## config.mk

```make
export PLATFORM = asap7
export DESIGN_NAME = nonce_dispatcher
export DESIGN_NICKNAME = d
export VERILOG_FILES = /design/src/rtl/nonce_dispatcher.sv
export SDC_FILE = /design/constraint.sdc
export NUM_CORES = 2
export LEC_CHECK = 0
export BUFFER_PORTS_ARGS = -buffer_cell BUFx2_ASAP7_75t_R
export CORE_MARGIN = 0.75
export CORE_UTILIZATION = 51
export CORNER = WC
export CTS_BUF_LIST = BUFx8_ASAP7_75t_R
export CTS_CLUSTER_DIAMETER = 20
export DETAILED_ROUTE_END_ITERATION = 10
export HOLD_SLACK_MARGIN = 6.0
export PLACE_DENSITY = 0.84
export SYNTH_ARGS = -nofsm -noshare
export SYNTH_HDL_FRONTEND = slang
export SYNTH_SLANG_ARGS = --single-unit
```

## constraint.sdc

```tcl
# times in ps, capacitances in fF
create_clock -name clk -period 1330 [get_ports clk]
set_clock_uncertainty 20 [all_clocks]
set_input_delay 199.5 -clock clk [delete_from_list [all_inputs] [get_ports clk]]
set_output_delay 199.5 -clock clk [all_outputs]
set_load 0.5 [all_outputs]
```

## src/rtl/nonce_dispatcher.sv

```systemverilog
// Job front end for a multi-core miner: broadcasts one job, steps interleaved nonces per core,
// maps pipeline-delayed core hits back to golden nonces and queues them in a result FIFO.
module nonce_dispatcher #(
    parameter int unsigned CORE_LOG2    = 2,
    parameter int unsigned LOOP_LOG2    = 0,
    parameter int unsigned PIPE_STEPS   = 66,
    parameter int unsigned RESULT_DEPTH = 4
) (
    input  logic                            clk,
    input  logic                            rst_n,
    input  logic                            work_valid,
    output logic                            work_ready,
    input  logic [255:0]                    work_midstate,
    input  logic [95:0]                     work_data,
    input  logic [31:0]                     work_nonce_start,
    input  logic [31:0]                     work_nonce_end,
    output logic [255:0]                    core_midstate,
    output logic [95:0]                     core_data,
    output logic [32*(2**CORE_LOG2)-1:0]    core_nonce,
    input  logic [(2**CORE_LOG2)-1:0]       core_hit,
    output logic                            result_valid,
    input  logic                            result_ready,
    output logic [31:0]                     result_nonce,
    output logic                            busy,
    output logic                            done,
    output logic                            overflow
);

    localparam int unsigned NUM_CORES = 2 ** CORE_LOG2;
    localparam int unsigned PTR_W     = $clog2(RESULT_DEPTH);
    localparam int unsigned LS_W      = 34;
    localparam logic [31:0] LOW_MASK  = 32'(NUM_CORES - 1);
    localparam logic [5:0]  SUB_MAX   = 6'((2 ** LOOP_LOG2) - 1);
    localparam logic [31:0] DRAIN_MAX = 32'(PIPE_STEPS - 1);
    localparam logic [LS_W-1:0] PIPE_LS = LS_W'(PIPE_STEPS);

    localparam logic [1:0] ST_IDLE  = 2'd0;
    localparam logic [1:0] ST_SCAN  = 2'd1;
    localparam logic [1:0] ST_DRAIN = 2'd2;

    logic [1:0]                   state_q, state_d;
    logic [31:0]                  base_q, base_d;
    logic [31:0]                  last_q, last_d;
    logic [31:0]                  step_q, step_d;
    logic [5:0]                   sub_q, sub_d;
    logic [LS_W-1:0]              ls_q, ls_d;
    logic [31:0]                  drain_q, drain_d;
    logic                         done_q, done_d;
    logic                         ovf_q, ovf_d;
    logic [255:0]                 mid_q;
    logic [95:0]                  data_q;
    logic [32*NUM_CORES-1:0]      nonce_q, nonce_d;
    logic                         load_nonce;
    logic [NUM_CORES-1:0]         pend_v_q, pend_v_d;
    logic [31:0]                  pend_n_q [NUM_CORES];
    logic [31:0]                  pend_n_d [NUM_CORES];
    logic [NUM_CORES-1:0]         free;

    logic [31:0]                  fifo_mem [RESULT_DEPTH];
    logic [PTR_W:0]               wptr_q, rptr_q;
    logic                         fifo_full, fifo_empty, push, pop, found;
    logic [31:0]                  push_nonce;

    logic                         accept, wrap, hit_en;
    logic [31:0]                  start_base, start_last, golden_base;

    assign work_ready  = (state_q != ST_DRAIN);
    assign accept      = work_valid && work_ready;
    assign wrap        = (sub_q == SUB_MAX);
    assign start_base  = work_nonce_start & ~LOW_MASK;
    // Modular difference keeps wrap-around ranges legal.
    assign start_last  = ((work_nonce_end & ~LOW_MASK) - start_base) >> CORE_LOG2;
    assign hit_en      = (state_q != ST_IDLE) && (ls_q >= PIPE_LS);
    assign golden_base = base_q + (32'(ls_q - PIPE_LS) << CORE_LOG2);

    always_comb begin
        state_d    = state_q;
        base_d     = base_q;
        last_d     = last_q;
        step_d     = step_q;
        sub_d      = sub_q;
        ls_d       = ls_q;
        drain_d    = drain_q;
        done_d     = 1'b0;
        load_nonce = 1'b0;
        if (accept) begin
            state_d    = ST_SCAN;
            base_d     = start_base;
            last_d     = start_last;
            step_d     = 32'd0;
            sub_d      = 6'd0;
            ls_d       = '0;
            drain_d    = 32'd0;
            load_nonce = 1'b1;
        end else begin
            case (state_q)
                ST_SCAN: begin
                    sub_d = wrap ? 6'd0 : sub_q + 6'd1;
                    if (wrap) begin
                        ls_d = ls_q + LS_W'(1);
                        if (step_q == last_q) begin
                            drain_d = 32'd0;
                            if (PIPE_STEPS == 0) begin
                                state_d = ST_IDLE;
                                done_d  = 1'b1;
                            end else begin
                                state_d = ST_DRAIN;
                            end
                        end else begin
                            step_d     = step_q + 32'd1;
                            load_nonce = 1'b1;
                        end
                    end
                end
                ST_DRAIN: begin
                    sub_d = wrap ? 6'd0 : sub_q + 6'd1;
                    if (wrap) begin
                        ls_d = ls_q + LS_W'(1);
                        if (drain_q == DRAIN_MAX) begin
                            state_d = ST_IDLE;
                            done_d  = 1'b1;
                        end else begin
                            drain_d = drain_q + 32'd1;
                        end
                    end
                end
                default: ;
            endcase
        end
    end

    always_comb begin
        nonce_d = nonce_q;
        if (load_nonce) begin
            for (int i = 0; i < NUM_CORES; i++) begin
                nonce_d[32*i +: 32] = base_d + (step_d << CORE_LOG2) + 32'(i);
            end
        end
    end

    assign fifo_empty = (wptr_q == rptr_q);
    assign fifo_full  = (wptr_q[PTR_W] != rptr_q[PTR_W]) &&
                        (wptr_q[PTR_W-1:0] == rptr_q[PTR_W-1:0]);
    assign pop        = result_ready && !fifo_empty;

    // Lowest-index full pending register wins the single FIFO write port.
    always_comb begin
        found      = 1'b0;
        push_nonce = 32'd0;
        free       = '0;
        for (int i = 0; i < NUM_CORES; i++) begin
            if (pend_v_q[i] && !found) begin
                found      = 1'b1;
                push_nonce = pend_n_q[i];
                free[i]    = !fifo_full || pop;
            end
        end
        push = found && (!fifo_full || pop);
    end

    always_comb begin
        ovf_d = ovf_q;
        for (int i = 0; i < NUM_CORES; i++) begin
            pend_v_d[i] = pend_v_q[i] && !free[i];
            pend_n_d[i] = pend_n_q[i];
            if (hit_en && core_hit[i]) begin
                if (!pend_v_d[i]) begin
                    pend_v_d[i] = 1'b1;
                    pend_n_d[i] = golden_base + 32'(i);
                end else begin
                    ovf_d = 1'b1;
                end
            end
        end
        if (accept) begin
            pend_v_d = '0;
            ovf_d    = 1'b0;
        end
    end

    always_ff @(posedge clk or negedge rst_n) begin
        if (!rst_n) begin
            state_q  <= ST_IDLE;
            base_q   <= 32'd0;
            last_q   <= 32'd0;
            step_q   <= 32'd0;
            sub_q    <= 6'd0;
            ls_q     <= '0;
            drain_q  <= 32'd0;
            done_q   <= 1'b0;
            ovf_q    <= 1'b0;
            mid_q    <= 256'd0;
            data_q   <= 96'd0;
            nonce_q  <= '0;
            pend_v_q <= '0;
            wptr_q   <= '0;
            rptr_q   <= '0;
            for (int i = 0; i < NUM_CORES; i++) begin
                pend_n_q[i] <= 32'd0;
            end
        end else begin
            state_q  <= state_d;
            base_q   <= base_d;
            last_q   <= last_d;
            step_q   <= step_d;
            sub_q    <= sub_d;
            ls_q     <= ls_d;
            drain_q  <= drain_d;
            done_q   <= done_d;
            ovf_q    <= ovf_d;
            nonce_q  <= nonce_d;
            pend_v_q <= pend_v_d;
            for (int i = 0; i < NUM_CORES; i++) begin
                pend_n_q[i] <= pend_n_d[i];
            end
            if (accept) begin
                mid_q  <= work_midstate;
                data_q <= work_data;
            end
            if (push) begin
                wptr_q <= wptr_q + 1'b1;
            end
            if (pop) begin
                rptr_q <= rptr_q + 1'b1;
            end
        end
    end

    // Storage needs no reset; the pointers define what is valid.
    always_ff @(posedge clk) begin
        if (push) begin
            fifo_mem[wptr_q[PTR_W-1:0]] <= push_nonce;
        end
    end

    assign core_midstate = mid_q;
    assign core_data     = data_q;
    assign core_nonce    = nonce_q;
    assign result_valid  = !fifo_empty;
    assign result_nonce  = fifo_mem[rptr_q[PTR_W-1:0]];
    assign busy          = (state_q != ST_IDLE);
    assign done          = done_q;
    assign overflow      = ovf_q;

endmodule

```

==> flow_summary.json <==
{
  "cp-start-kind": "register",
  "drc": 0,
  "status": "complete, no violations",
  "via_per_inst": 7.671,
  "leakage_nw": 9209,
  "fin_area_um2": 905.4,
  "synthTopCellsByArea": "DFFASRHQNx1, AO21x1, AND2x2",
  "place_ws_ps": 1.517,
  "drive_above_1_share": 0.3734,
  "netlist_instances": 5690,
  "fin_crit_ps": 1310,
  "num-nets-final": 7739,
  "core_um2": 1518,
  "grt_pass1_wl_mm": 29.54,
  "grt_max_degree": 98,
  "worst_hold_path_type": "in2async",
  "setup_viol": 0,
  "endpoint": "core_nonce[127]",
  "rrSetupSlack_ps": 20,
  "endpoint_kind": "register",
  "worst_slack_ps": 20.47,
  "avgSynthCellArea_um2": 0.1367,
  "clkTransAtPathRegs_ps": 23,
  "finalHoldViolCount": 0,
  "synth_ff_type": "DFFASRHQNx1",
  "htreeDepth": 3,
  "worstMarginPinSlew_ps": 289.8,
  "cts_buffer_depth": 3,
  "area_delta_synth_final_pct": 16.38,
  "seq_area_frac_synth": 0.4310,
  "grt.overflow.total": 0,
  "drt_wl_total_mm": 19.88,
  "r2r_cells": 17,
  "reg2reg_to": "core_nonce[127]",
  "grt_usage": 0.1399,
  "yosysWarnings": 1,
  "maxClockFrequency_ghz": 0.7636,
  "cp_max_fo": 15,
  "fillers": 7304,
  "path_class": "reg2reg",
  "dieWidth_um": 40.56,
  "synth_most_common_cell": "DFFASRHQNx1",
  "cts.sinks": 914,
  "min_period_over_period": 0.9846,
  "max_slew_margin": 0.09427,
  "cp_slowest_cell": "DFFASRHQNx1",
  "synthArstFlopShare": 0.8600,
  "diodes": 0,
  "yosys.area.top_type": "DFFASRHQNx1",
  "dpl.hpwl_mm": 14.89,
  "synthTopCellsByCount": "DFFASRHQNx1, INVx1, AO21x1",
  "ios": 941,
  "crit_top_cell": "OR4x1",
  "portBuffers": 936,
  "first_iter_violations": 1815,
  "utilization": 0.5965,
  "cts-hold-fix-buffers": 0,
  "reg2reg_from": "step_q[1]",
  "netlist_area_um2": 777.9,
  "cp.required_ps": 1427,
  "synth.distinct_cells": 49,
  "cts-root-buf": "BUFx8",
  "dieArea_um2": 1645,
  "cp_cell_sequence": "OR3x1, OR4x1, OR3x1, OR5x1, OR2x6, OA31x2, OR3x1, XNOR2x1, OR4x1, OR4x1, OA211x2, XNOR2x2, AND4x1, NAND3x1, OR4x1, NAND3x1, AND3x2",
  "startpoint": "step_q[1]",
  "die_h_um": 40.56,
  "place_congestion": 0.6441,
  "rows": 144,
  "peakVddDrop_v": 0.001306,
  "drtAntennaViolNets": 0,
  "placed_area_um2": 876.7,
  "postCtsSetupBuffers": 0,
  "detail_route.wl_per_cell_um": 2.562,
  "grt_pass1_vias": 52720,
  "tritoncts": "built",
  "first_pass_iters": 5,
  "cts_buffers": 112,
  "initial_core_util": 0.5125,
  "clk_latency_ps": 150,
  "final_max_slew_viol_count": 0,
  "rsz0062_at_grt": "no",
  "synth_top_area_frac": 0.3830,
  "ys_ff_latch": 914,
  "critPathMaxStageDelay_ps": 130,
  "cp.arrival_ps": 1407,
  "vias": 59530,
  "power_density_nw_per_um2": 3116,
  "maxCapViolCount": 0,
  "cts_resized": 0
}
==> layer usage <==
metal | vias to the layer above | track usage | routed length [µm]
M3 | 5243 | 0.2684 | 9194
M4 | 1086 | 0.05948 | 3332
M1 | 21190 | - | -
M6 | 14 | 0 | 10
M5 | 26 | 0.04638 | 1116
M7 | - | 0 | 0
M2 | 31970 | 0.3175 | 6222
==> worst min path at each step <==
stage / startpoint / to / slack, ps / depth (start not counted)
after global placement: pend_n_q[69] / pend_n_q[69] / 60 / 1
final: rst_n / core_midstate[94] / 39 / 1
after global routing: rst_n / core_midstate[94] / 25 / 1
after detailed placement: pend_n_q[69] / pend_n_q[69] / 61 / 1
after floorplan: pend_n_q[66] / pend_n_q[66] / 58 / 1
after CTS: rst_n / core_midstate[94] / 28 / 1
==> layout make-up <==
class | instances | area [µm²] | area share
Tap cell | 361 | 10.53 | 0.01163
Tie cell | 786 | 34.38 | 0.03797
Sequential cell | 914 | 335.3 | 0.3703
Multi-Input combinational cell | 3704 | 386.0 | 0.4264
Timing Repair Buffer | 1046 | 77.96 | 0.08611
Clock inverter | 67 | 4.491 | 0.004960
Inverter | 744 | 32.59 | 0.03599
Clock buffer | 138 | 24.14 | 0.02667
==> where the power goes <==
group	switching (mW)	internal, mW
registers	0.105	0.883
logic	0.633	0.669
clock network	0.238	0.284
total	0.976	1.84
==> sequential cells by signal, summed over array words and instances, names as in the netlist, 4 cells and up <==
| register | count |
|---|---|
| drain_q | 32 |
| base_q | 32 |
| pend_n_q | 128 |
| pend_v_q | 4 |
| core_data | 96 |
| core_midstate | 256 |
| last_q | 30 |
| ls_q | 34 |
| fifo_mem | 128 |
| core_nonce | 126 |
| step_q | 32 |
| sub_q | 6 |
==> cell usage in the layout (no fill, tap or decap), types with 16 or more instances in the layout <==
cell / n
BUFx2: 1007
DFFASRHQNx1: 786
TIEHIx1: 786
INVx1: 780
AO21x1: 688
AND2x2: 544
NAND2x1: 328
AND3x1: 303
OA21x2: 300
XNOR2x2: 252
NOR2x1: 178
OR3x1: 176
BUFx8: 139
XOR2x2: 136
DFFHQNx1: 128
AOI21x1: 119
OA211x2: 99
OR2x2: 91
AND4x1: 68
MAJx2: 64
OR4x1: 63
OAI21x1: 60
OR5x1: 29
AND5x1: 26
OA31x2: 24
NAND3x1: 19
AO221x1: 18
INVx2: 16
AOI211x1: 16
==> through the flow <==
step	hold WS (ps)	setup TNS, ps	std cells	total power, mW
4_1_cts	27.59	0	7760	2.813
3_3_place_gp	59.61	-1.517	7555	2.279
2_1_floorplan	57.63	0	6475	1.976
5_1_grt	25.31	0	7760	2.912
3_5_place_dp	60.91	0	7555	2.297
6_report	38.72	0	7760	2.821
==> kinds of logic after synthesis <==
logic type      synth area share
buf+inv                  0.07279
compound gates            0.1873
other cells           0.00005623
simple gates              0.2149
xor+xnor                 0.08134
flops                     0.4310
fa+ha+maj                0.01263
==> critical path: cells and delay by family (launching register included) <==
kind / cells / cell delay (ps)
simple gates: 13 / 899
flops: 1 / 130
xor+xnor: 2 / 115
compound gates: 2 / 109
Power figures use the tool's default switching activity.
